<file path="src/rtl/spi_xact_ctrl.sv">
// spi_xact_ctrl: serializes host {size, data} requests onto an SPI master.
// Programs the master's packet size, pushes the data word, collects the
// received word, masks it to the packet size and returns it to the host.
// Optional build macro: SPI_XACT_SIZE_CACHE_EN skips reprogramming the packet
// size when the request's effective size matches the last programmed one.
module spi_xact_ctrl #(
  parameter int unsigned nbits = 34,
  parameter int unsigned sw    = $clog2(nbits)
) (
  input  logic             clk,
  input  logic             reset,
  // host request
  input  logic             req_val,
  output logic             req_rdy,
  input  logic [sw-1:0]    req_size,
  input  logic [nbits-1:0] req_data,
  // host response
  output logic             resp_val,
  input  logic             resp_rdy,
  output logic [nbits-1:0] resp_msg,
  // master packet-size interface
  output logic             pkt_size_val,
  input  logic             pkt_size_rdy,
  output logic [sw-1:0]    pkt_size_msg,
  // master transmit word
  output logic             spi_req_val,
  input  logic             spi_req_rdy,
  output logic [nbits-1:0] spi_req_msg,
  // master received word
  input  logic             spi_resp_val,
  output logic             spi_resp_rdy,
  input  logic [nbits-1:0] spi_resp_msg,
  // status
  output logic             busy,
  output logic [7:0]       xact_count
);

  typedef enum logic [2:0] {
    IDLE = 3'd0,
    SIZE = 3'd1,
    DATA = 3'd2,
    WAIT = 3'd3,
    RESP = 3'd4
  } state_t;

  state_t           state;
  logic [sw-1:0]    eff_size;
  logic [nbits-1:0] resp_mask;
  logic             cache_hit;

  // Out-of-range sizes (0 or above the word width) mean a full-width word.
  assign eff_size = ((req_size == '0) || (req_size > sw'(nbits))) ? sw'(nbits) : req_size;

  // Keep only the low pkt_size_msg bits; a full-width shift yields an all-ones mask.
  assign resp_mask = ~({nbits{1'b1}} << pkt_size_msg);

`ifdef SPI_XACT_SIZE_CACHE_EN
  logic [sw-1:0] cache_size;
  logic          cache_vld;

  assign cache_hit = cache_vld && (cache_size == eff_size);

  // Remember the size last accepted by the master.
  always_ff @(posedge clk or negedge reset) begin
    if (!reset) begin
      cache_size <= '0;
      cache_vld  <= 1'b0;
    end else if (pkt_size_val && pkt_size_rdy) begin
      cache_size <= pkt_size_msg;
      cache_vld  <= 1'b1;
    end
  end
`else
  assign cache_hit = 1'b0;
`endif

  // Transaction sequencer; every val/rdy flag is registered alongside the state.
  always_ff @(posedge clk or negedge reset) begin
    if (!reset) begin
      state        <= IDLE;
      req_rdy      <= 1'b1;
      busy         <= 1'b0;
      pkt_size_val <= 1'b0;
      pkt_size_msg <= '0;
      spi_req_val  <= 1'b0;
      spi_req_msg  <= '0;
      spi_resp_rdy <= 1'b0;
      resp_val     <= 1'b0;
      resp_msg     <= '0;
      xact_count   <= '0;
    end else begin
      case (state)
        IDLE: begin
          if (req_val) begin
            pkt_size_msg <= eff_size;
            spi_req_msg  <= req_data;
            req_rdy      <= 1'b0;
            busy         <= 1'b1;
            if (cache_hit) begin
              state       <= DATA;
              spi_req_val <= 1'b1;
            end else begin
              state        <= SIZE;
              pkt_size_val <= 1'b1;
            end
          end
        end
        SIZE: begin
          if (pkt_size_rdy) begin
            state        <= DATA;
            pkt_size_val <= 1'b0;
            spi_req_val  <= 1'b1;
          end
        end
        DATA: begin
          if (spi_req_rdy) begin
            state        <= WAIT;
            spi_req_val  <= 1'b0;
            spi_resp_rdy <= 1'b1;
          end
        end
        WAIT: begin
          if (spi_resp_val) begin
            state        <= RESP;
            spi_resp_rdy <= 1'b0;
            resp_val     <= 1'b1;
            resp_msg     <= spi_resp_msg & resp_mask;
          end
        end
        RESP: begin
          if (resp_rdy) begin
            state      <= IDLE;
            resp_val   <= 1'b0;
            req_rdy    <= 1'b1;
            busy       <= 1'b0;
            xact_count <= xact_count + 8'd1;
          end
        end
        default: begin
          state        <= IDLE;
          req_rdy      <= 1'b1;
          busy         <= 1'b0;
          pkt_size_val <= 1'b0;
          spi_req_val  <= 1'b0;
          spi_resp_rdy <= 1'b0;
          resp_val     <= 1'b0;
        end
      endcase
    end
  end

endmodule

</file>
<file path="config.mk">
export PLATFORM = asap7
export DESIGN_NAME = spi_xact_ctrl
export DESIGN_NICKNAME = d
export VERILOG_FILES = /design/src/rtl/spi_xact_ctrl.sv
export SDC_FILE = /design/constraint.sdc
export NUM_CORES = 1
export LEC_CHECK = 0
export BUFFER_PORTS_ARGS = -buffer_cell BUFx2_ASAP7_75t_R
export CORE_MARGIN = 3
export CORE_UTILIZATION = 47
export CORNER = WC
export CTS_CLUSTER_SIZE = 20
export DETAILED_ROUTE_END_ITERATION = 8
export GPL_TIMING_DRIVEN = 0
export HOLD_SLACK_MARGIN = 5.0
export PLACE_DENSITY = 0.84
export REMOVE_ABC_BUFFERS = 1
export SLEW_MARGIN = 5
export SYNTH_ARGS = -nofsm -noshare
export SYNTH_HDL_FRONTEND = slang
export SYNTH_SLANG_ARGS = --single-unit
</file>
<file path="constraint.sdc">
# times in ps, capacitances in fF
create_clock -name clk -period 401 [get_ports clk]
set_clock_uncertainty 15 [all_clocks]
set_input_delay 60.15 -clock clk [delete_from_list [all_inputs] [get_ports clk]]
set_output_delay 60.15 -clock clk [all_outputs]
set_load 1 [all_outputs]
</file>
Yosys cells after proc, flatten, opt, wreduce, memory -nomap -nowiden. Index checks and enable logic that the tools add are counted.

Bits in registers: 91. Output and inout bits: 88. Word-level logic and storage cells: 70. Input port bits: 81.

Equality and inequality tests: 9. Shifts and indexed selects: 1. Add/subtract/negate cells: 1. $lt $le $gt $ge: 1. Muxes and demuxes: 23. Reduce and logical (&&, ||, !) cells: 17. Bitwise operators: 7.

Operators with widths (number): $and A34 B34 Y34 (1); $not A34 Y34 (1); $shl A34 B6 Y34 const A (1); $pmux W1 S3 (6); $mux W3 (5); $pmux W3 S5 (1); $reduce_and A3 Y1 (5); $reduce_or A3 Y1 (5); $mux W1 (10); $ne A2 B2 Y1 const B (5); $add A8 B1 Y8 const B (1); $eq A3 B2 Y1 const B (2); $gt A6 B6 Y1 const B (1); $logic_not A6 Y1 (1); $mux W6 (1); $reduce_and A2 Y1 (3); $not A1 Y1 (5); $reduce_and A5 Y1 (1); $eq A3 B1 Y1 const B (1); $eq A3 B3 Y1 const B (1); $logic_not A3 Y1 (1); $logic_or A1 B1 Y1 (1).

Logic depth before layout (Yosys ltp). Gate-level depths: netlist (run 1).

Depth in word-level cells: 4. Depth in mapped cells: 7. Gate-level depth less buffers: 4.

Worst setup path after synthesis (run 1). OpenSTA, ideal clock, no wires.

Kind: flip-flop to flip-flop. From: reg state[0]. To: reg resp_msg[33]. Setup time: 38.5 ps. Setup slack: -25.6 ps. Buffers on the path: 3. Clock period less this slack: 426.6 ps. Stages on the path, launching flop included: 7. Arrival: 373.1 ps. Data required time: 347.5 ps. Cell sequence: DFFASRHQNx1 > BUFx3 > OR4x1 > BUFx2 > BUFx3 > OR4x1 > OAI21x1.

Word-level cells in the longest chain between the ends: 2.

Ends and longest elaborated chain: start: declaration (RTL line 46) `state_t state;`; start signal: assignment (RTL line 80) `state <= IDLE;`; start signal: assignment (RTL line 100) `state <= DATA;`; start signal: assignment (RTL line 103) `state <= SIZE;`; $eq A3 B2 Y1 (RTL line 92) `case (state)`; $reduce_and A2 Y1 (no line); end signal: assignment (RTL line 127) `resp_msg <= spi_resp_msg & resp_mask;`; end: declaration (RTL line 20) `output logic [nbits-1:0] resp_msg,`.

No other way between the ends. A chain may end at the register's enable or synchronous reset.

Worst setup path after layout (run 1).
From: reg state[1]. To: reg xact_count[7].

Word-level cells in the longest chain between the ends: 2.

Ends and longest elaborated chain: $eq A3 B3 Y1 (RTL line 92); $reduce_and A2 Y1 (no line); end signal: assignment (RTL line 136) `xact_count <= xact_count + 8'd1;`; end: declaration (RTL line 35) `output logic [7:0] xact_count`.

No other way between the ends.

==> results.json, run 1 <==
{
  "n_antenna_cell": 0,
  "report.power.total_mw": 1.06,
  "drt_iter0_markers": 138,
  "cts_max_level": 3,
  "tightest_slew_ps": 157,
  "synthFlopType": "DFFASRHQNx1",
  "cap_violations": 0,
  "worstHoldEndpoint": "spi_req_val$_DFFE_PN0P_",
  "first_pass_iters": 4,
  "async_flop_share": 1.00,
  "hold_path.class": "in2reg",
  "whs_path_depth": 4,
  "vdd_drop_max_v": 0.00445,
  "synth_cell_types": 27,
  "yosysSeqAreaShare": 0.543,
  "dp_slack_ps": -101,
  "synth_most_common_cell": "INVx1",
  "worstPathArrival_ps": 456,
  "r2r_start": "state[1]$_DFFE_PN0P_",
  "routed_wl_mm": 2.06,
  "cts_num_sinks": 91,
  "core_area_um2": 131,
  "yosysTopAreaCellShare": 0.543,
  "end_kind": "flip-flop",
  "root_buffer": "BUFx4",
  "criticalPathCategory": "reg2reg",
  "crit_path_start_kind": "flip-flop",
  "dp_hpwl_mm": 1.51,
  "place_area_um2": 82.1,
  "clk_pin_slew_ps": 39,
  "finalNonFillerCells": 908,
  "synth_area_leaders": "DFFASRHQNx1, AO21x1, INVx1",
  "powerDensity_mw_per_mm2": 11400,
  "nNetsFinal": 900,
  "p_leak_nw": 971,
  "cp_data_required_time_ps": 452,
  "dp.cells": 774,
  "die_h_um": 17.6,
  "gr-total-overflow": 0,
  "synth_common_cells": "INVx1, DFFASRHQNx1, AO21x1",
  "synthCells": 452,
  "initial_utilization": 0.485,
  "outcome": "complete, but fails checks",
  "synth_area_um2": 63.5,
  "area_growth_pct": 47.1,
  "hold_ws_ps": 10.2,
  "final_hold_viol_count": 0,
  "yosys.area.top_type": "DFFASRHQNx1",
  "slew_violations": 0,
  "setup_viol": 2,
  "synth_area_per_cell_um2": 0.141,
  "period_share": 1.01,
  "die-area_um2": 311,
  "io_buffers": 168,
  "cts.path.max_buffers": 2,
  "hold_start": "spi_req_rdy",
  "track_usage": 0.0792,
  "vias": 5703,
  "crit_fanout": 6,
  "num_rows": 42,
  "pin_count": 169,
  "ff2ff_path_depth": 5,
  "ant_nets": 0,
  "fin_crit_ps": 405,
  "fin_util": 0.713,
  "r2r_setup_slack_ps": -4,
  "cts-buffers-inserted": 9,
  "final.setup.worst_slack_ps": -4.19,
  "die_w_um": 17.6,
  "drcViolationCount": 0,
  "drive_gt1_frac": 0.476,
  "fin_area_um2": 93.4,
  "grt_pass1_wl_mm": 3.07,
  "tritoncts": "done",
  "finalSetupTns_ps": -4.61,
  "gp_congestion": 0.558,
  "insertion_delay_ps": 95,
  "grt_max_degree": 31,
  "wl_per_cell_um": 2.27,
  "max_freq_mhz": 2470,
  "max_slew_margin": 0.510,
  "rsz0062_at_grt": "yes",
  "routed_via_density": 6.28,
  "ys_ff_latch": 91,
  "rr_endpoint": "xact_count[7]$_DFFE_PN0P_",
  "yosys_warnings": 1,
  "grt_pass1_vias": 5466,
  "violations": "negative setup slack"
}
-- kinds of logic after synthesis --
kind of cell | after synthesis | synth area share
xor+xnor | 6 | 0.0156
flops | 91 | 0.543
compound gates | 113 | 0.181
other cells | 1 | 0.000689
buf+inv | 137 | 0.112
simple gates | 104 | 0.148
-- per-layer routing --
layer,wire length (um),GRT usage,vias up
M6,0,0,0
M5,105,0.0267,0
M7,0,0,-
M2,618,0.151,2988
M3,898,0.148,569
M4,437,0.0656,79
M1,-,-,2067
-- worst max-delay path, stage by stage (launching register included) --
cell and delay [ps]:
DFFASRHQNx1 96, BUFx3 42, NAND2x2 17, OR5x1 97, OR5x1 86, XNOR2x1 21
-- what timing repair did --
item                                   4_1_cts  5_1_grt
endpoints found under the hold margin       84        3
setup endpoints to repair                   82       32
pin swaps                                    5        3
hold buffers                                82        3
setup buffers                               24        9
resized for setup                            8        4
-- report_power, final --
part	leakage, nW	switching, mW	internal [mW]
Clock	37.8	0.0707	0.0740
Combinational	726	0.266	0.270
Sequential	207	0.0465	0.336
Total	971	0.383	0.680
-- how the worst max path moves through the flow --
stage,slack (ps),startpoint,depth (start not counted),to
floorplan,-109,state[0]$_DFFE_PN0P_,4,resp_msg[25]$_DFFE_PN0P_
detailed placement,-101,state[0]$_DFFE_PN0P_,5,resp_msg[29]$_DFFE_PN0P_
global route,-12,state[1]$_DFFE_PN0P_,5,xact_count[7]$_DFFE_PN0P_
finish,-4,state[1]$_DFFE_PN0P_,5,xact_count[7]$_DFFE_PN0P_
CTS,-1,state[1]$_DFFE_PN0P_,5,xact_count[7]$_DFFE_PN0P_
global placement,-171,state[0]$_DFFE_PN0P_,4,resp_msg[26]$_DFFE_PN0P_
-- sequential cells by signal, summed over array words and instances, names as in the netlist --
register and cells:
busy 1, pkt_size_msg 6, pkt_size_val 1, req_rdy 1, resp_msg 34, resp_val 1, spi_req_msg 34, spi_req_val 1
spi_resp_rdy 1, state 3, xact_count 8
-- layout make-up --
| class | count | area [um2] |
|---|---|---|
| clock buffer | 15 | 1.98 |
| inverter | 103 | 4.53 |
| timing repair buffer | 300 | 23.8 |
| fill | 559 | 37.6 |
| tie | 91 | 3.98 |
| clock inverter | 1 | 0.102 |
| multi-input combinational | 223 | 22.1 |
| sequential | 91 | 34.5 |
| tap | 84 | 2.45 |
-- layout by cell type (no fill, tap or decap), types with 3 or more instances in the layout --
cell type,instances
OAI22x1,3
BUFx3,4
AO32x1,9
BUFx10,4
AO21x1,60
OR4x1,4
NAND2x1,18
NOR2x1,4
BUFx2,281
AOI21x1,6
TIEHIx1,91
OR2x2,3
AND2x2,41
OAI21x1,10
BUFx12f,3
OA21x2,8
BUFx6f,10
XNOR2x2,4
OA211x2,12
AO22x1,4
DFFASRHQNx1,91
BUFx4,10
AND4x1,7
OR3x1,6
INVx1,101
AND3x1,14
(Power assumes the default switching activity.)
==> run 2: changes to the inputs <==
--- a/config.mk
+++ b/config.mk
@@ -5,6 +5,7 @@
 export SDC_FILE = /design/constraint.sdc
 export NUM_CORES = 1
 export LEC_CHECK = 0
+export ABC_AREA = 1
 export BUFFER_PORTS_ARGS = -buffer_cell BUFx2_ASAP7_75t_R
 export CORE_MARGIN = 3
 export CORE_UTILIZATION = 47
@@ -13,7 +14,7 @@
 export DETAILED_ROUTE_END_ITERATION = 8
 export GPL_TIMING_DRIVEN = 0
 export HOLD_SLACK_MARGIN = 5.0
-export PLACE_DENSITY = 0.84
+export PLACE_DENSITY = 0.83
 export REMOVE_ABC_BUFFERS = 1
 export SLEW_MARGIN = 5
 export SYNTH_ARGS = -nofsm -noshare
==> run 2 against run 1 <==
- global-route usage fell by 0.068 points
- via count up 6.9%
- core utilization increased by 1.4 points
- sequential cell count unchanged
- cell count increased by 9.3%
- critical path depth up 2
- combinational power up 16%
- design area grew 8.3%
- sequential power about the same
- die area grew 4.6%
- maximum frequency is 1.1% higher
- register-to-register slack better by 5 ps
- the run now ends clean
==> results.json, run 2 <==
{
  "routed_wl_mm": 2.27,
  "switching_share": 0.397,
  "p_sw_uw": 450,
  "clk_pin_slew_ps": 44,
  "cts_num_sinks": 91,
  "finalNonFillerCells": 992,
  "yosysTopAreaCellShare": 0.508,
  "setup_viol": 0,
  "tightest_slew_ps": 135,
  "synth_most_common_cell": "INVx1",
  "num_rows": 43,
  "gp_congestion": 0.597,
  "tritoncts": "done",
  "p_int_uw": 684,
  "grt_pass1_wl_mm": 3.17,
  "cap_violations": 0,
  "yosys.area.top_type": "DFFASRHQNx1",
  "wl_m4_um": 404,
  "period_share": 0.999,
  "place_area_um2": 85.1,
  "n_antenna_cell": 0,
  "dp.cells": 809,
  "vdd_drop_max_v": 0.00510,
  "dp_hpwl_mm": 1.47,
  "ys_ff_latch": 91,
  "powerDensity_mw_per_mm2": 11200,
  "first_pass_iters": 4,
  "final_common_cell": "BUFx2",
  "die_w_um": 18.0,
  "insertion_delay_ps": 96,
  "ant_nets": 0,
  "die_h_um": 18.0,
  "synth_cell_types": 30,
  "synthCells": 483,
  "core_area_um2": 139,
  "cts_max_level": 3,
  "pwr-share-seq": 0.335,
  "fin_crit_ps": 401,
  "wl_per_cell_um": 2.29,
  "async_flop_share": 1.00,
  "finalSetupTns_ps": 0,
  "cts-buffers-inserted": 9,
  "p_leak_nw": 1060,
  "max_freq_mhz": 2500,
  "yosys_warnings": 1,
  "synth_area_um2": 68.0,
  "final_hold_viol_count": 0,
  "track_usage": 0.0785,
  "drt_iter0_markers": 162,
  "worstPathArrival_ps": 454,
  "io_buffers": 168,
  "criticalPathCategory": "reg2reg",
  "drcViolationCount": 0,
  "pin_count": 169,
  "hold_path.class": "in2reg",
  "drive_gt1_frac": 0.460,
  "cts.path.max_buffers": 2,
  "max_slew_margin": 0.579,
  "synth_area_leaders": "DFFASRHQNx1, AO21x1, NOR2x1",
  "ff2ff_path_depth": 7,
  "rsz0062_at_grt": "yes",
  "end_kind": "flip-flop",
  "nNetsFinal": 982,
  "root_buffer": "BUFx4",
  "fin_area_um2": 101,
  "crit_fanout": 8,
  "combPwrFrac": 0.548,
  "area_growth_pct": 48.8,
  "wl_m2_um": 663,
  "vias": 6099,
  "clkPwrFrac": 0.117,
  "routed_via_density": 6.15,
  "whs_path_depth": 4,
  "slew_violations": 0,
  "synthFlopType": "DFFASRHQNx1",
  "outcome": "completed",
  "synth_area_per_cell_um2": 0.141,
  "wl_m3_mm": 1.05,
  "die-area_um2": 325,
  "grt_max_degree": 39,
  "yosysSeqAreaShare": 0.508,
  "initial_utilization": 0.488,
  "crit_path_start_kind": "flip-flop",
  "final_cell_mix": "BUFx2, INVx1, DFFASRHQNx1, TIEHIx1, AO21x1",
  "cp_data_required_time_ps": 454,
  "reg.largest.list": "resp_msg x34, spi_req_msg x34, xact_count x8",
  "gr-total-overflow": 0,
  "synth_common_cells": "INVx1, DFFASRHQNx1, AO21x1",
  "grt_pass1_vias": 5758
}
-- run 2: cell type report --
cell class                 instances  area (um2)
fill                             605        38.0
sequential                        91        34.5
multi-input combinational        265        27.6
timing repair buffer             333        25.7
inverter                         109        4.90
tie                               91        3.98
tap                               86        2.51
clock buffer                      13        1.65
clock inverter                     3       0.219
timing repair inverter             1      0.0875
-- run 2: cells by family after synthesis --
family / count (synthesis) / share of synthesized area
AOI/OAI and AO/OA: 110 / 0.166
xor gates and xnor gates: 5 / 0.0118
buffers and inverters: 129 / 0.105
DFF: 91 / 0.508
other: 1 / 0.000644
and+or+nand+nor: 147 / 0.209
-- run 2: critical path, cell delays in order, from the launching register on --
cell and delay [ps]:
DFFASRHQNx1 104, BUFx3 41, NOR2x2 21, NAND2x2 23, NOR2x2 51, BUFx6f 51, AND3x1 39, AO21x2 24
-- run 2: worst paths after layout --
| kind | from | endpoint | slack (ps) |
|---|---|---|---|
| setup / recovery | state[1]$_DFFE_PN0P_ | resp_msg[11]$_DFFE_PN0P_ | 0.4 |
| hold / removal | req_size[5] | pkt_size_msg[2]$_DFFE_PN0P_ | 14 |
| setup reg to reg | state[1]$_DFFE_PN0P_ | resp_msg[11]$_DFFE_PN0P_ | 0.4 |
| hold reg to reg | spi_req_val$_DFFE_PN0P_ | spi_req_val$_DFFE_PN0P_ | 67 |
| max in group asynchronous | reset | resp_msg[4]$_DFFE_PN0P_ | 281 |
| min in group asynchronous | reset | resp_msg[1]$_DFFE_PN0P_ | 21 |
-- run 2: stage by stage --
step           setup WS, ps   util  power, mW  hold slack, ps
3_3_place_gp           -170  0.606      0.894            67.0
5_1_grt               -5.46  0.727       1.18            9.12
4_1_cts                2.54  0.698       1.08            6.75
2_1_floorplan          -113      -      0.734            2.31
3_5_place_dp           -179  0.611      0.905            66.3
6_report              0.389  0.727       1.13            13.9
-- run 2: power by group through the flow --
stage	combinational, mW	sequential, mW	clock [mW]
global placement	0.499	0.395	0
finish	0.622	0.380	0.132
CTS	0.567	0.378	0.133
detailed placement	0.508	0.397	0
floorplan	0.348	0.386	0
global route	0.653	0.385	0.138
-- run 2: routing by layer --
layer | track usage | part of all wire | vias to the layer above
M1 | - | - | 2232
M2 | 0.147 | 0.29 | 3218
M3 | 0.149 | 0.46 | 532
M4 | 0.0538 | 0.18 | 113
M5 | 0.0378 | 0.069 | 2
M6 | 0 | 0 | 2
M7 | 0 | 0 | -
-- run 2: repair_timing --
action / CTS / global route
setup endpoints to repair: 91 / 30
cloned: 3 / 3
hold buffers: 113 / 1
pin swaps: 4 / 7
hold endpoints to repair: 89 / 1
setup buffers: 15 / 32
resized for setup: 10 / 18
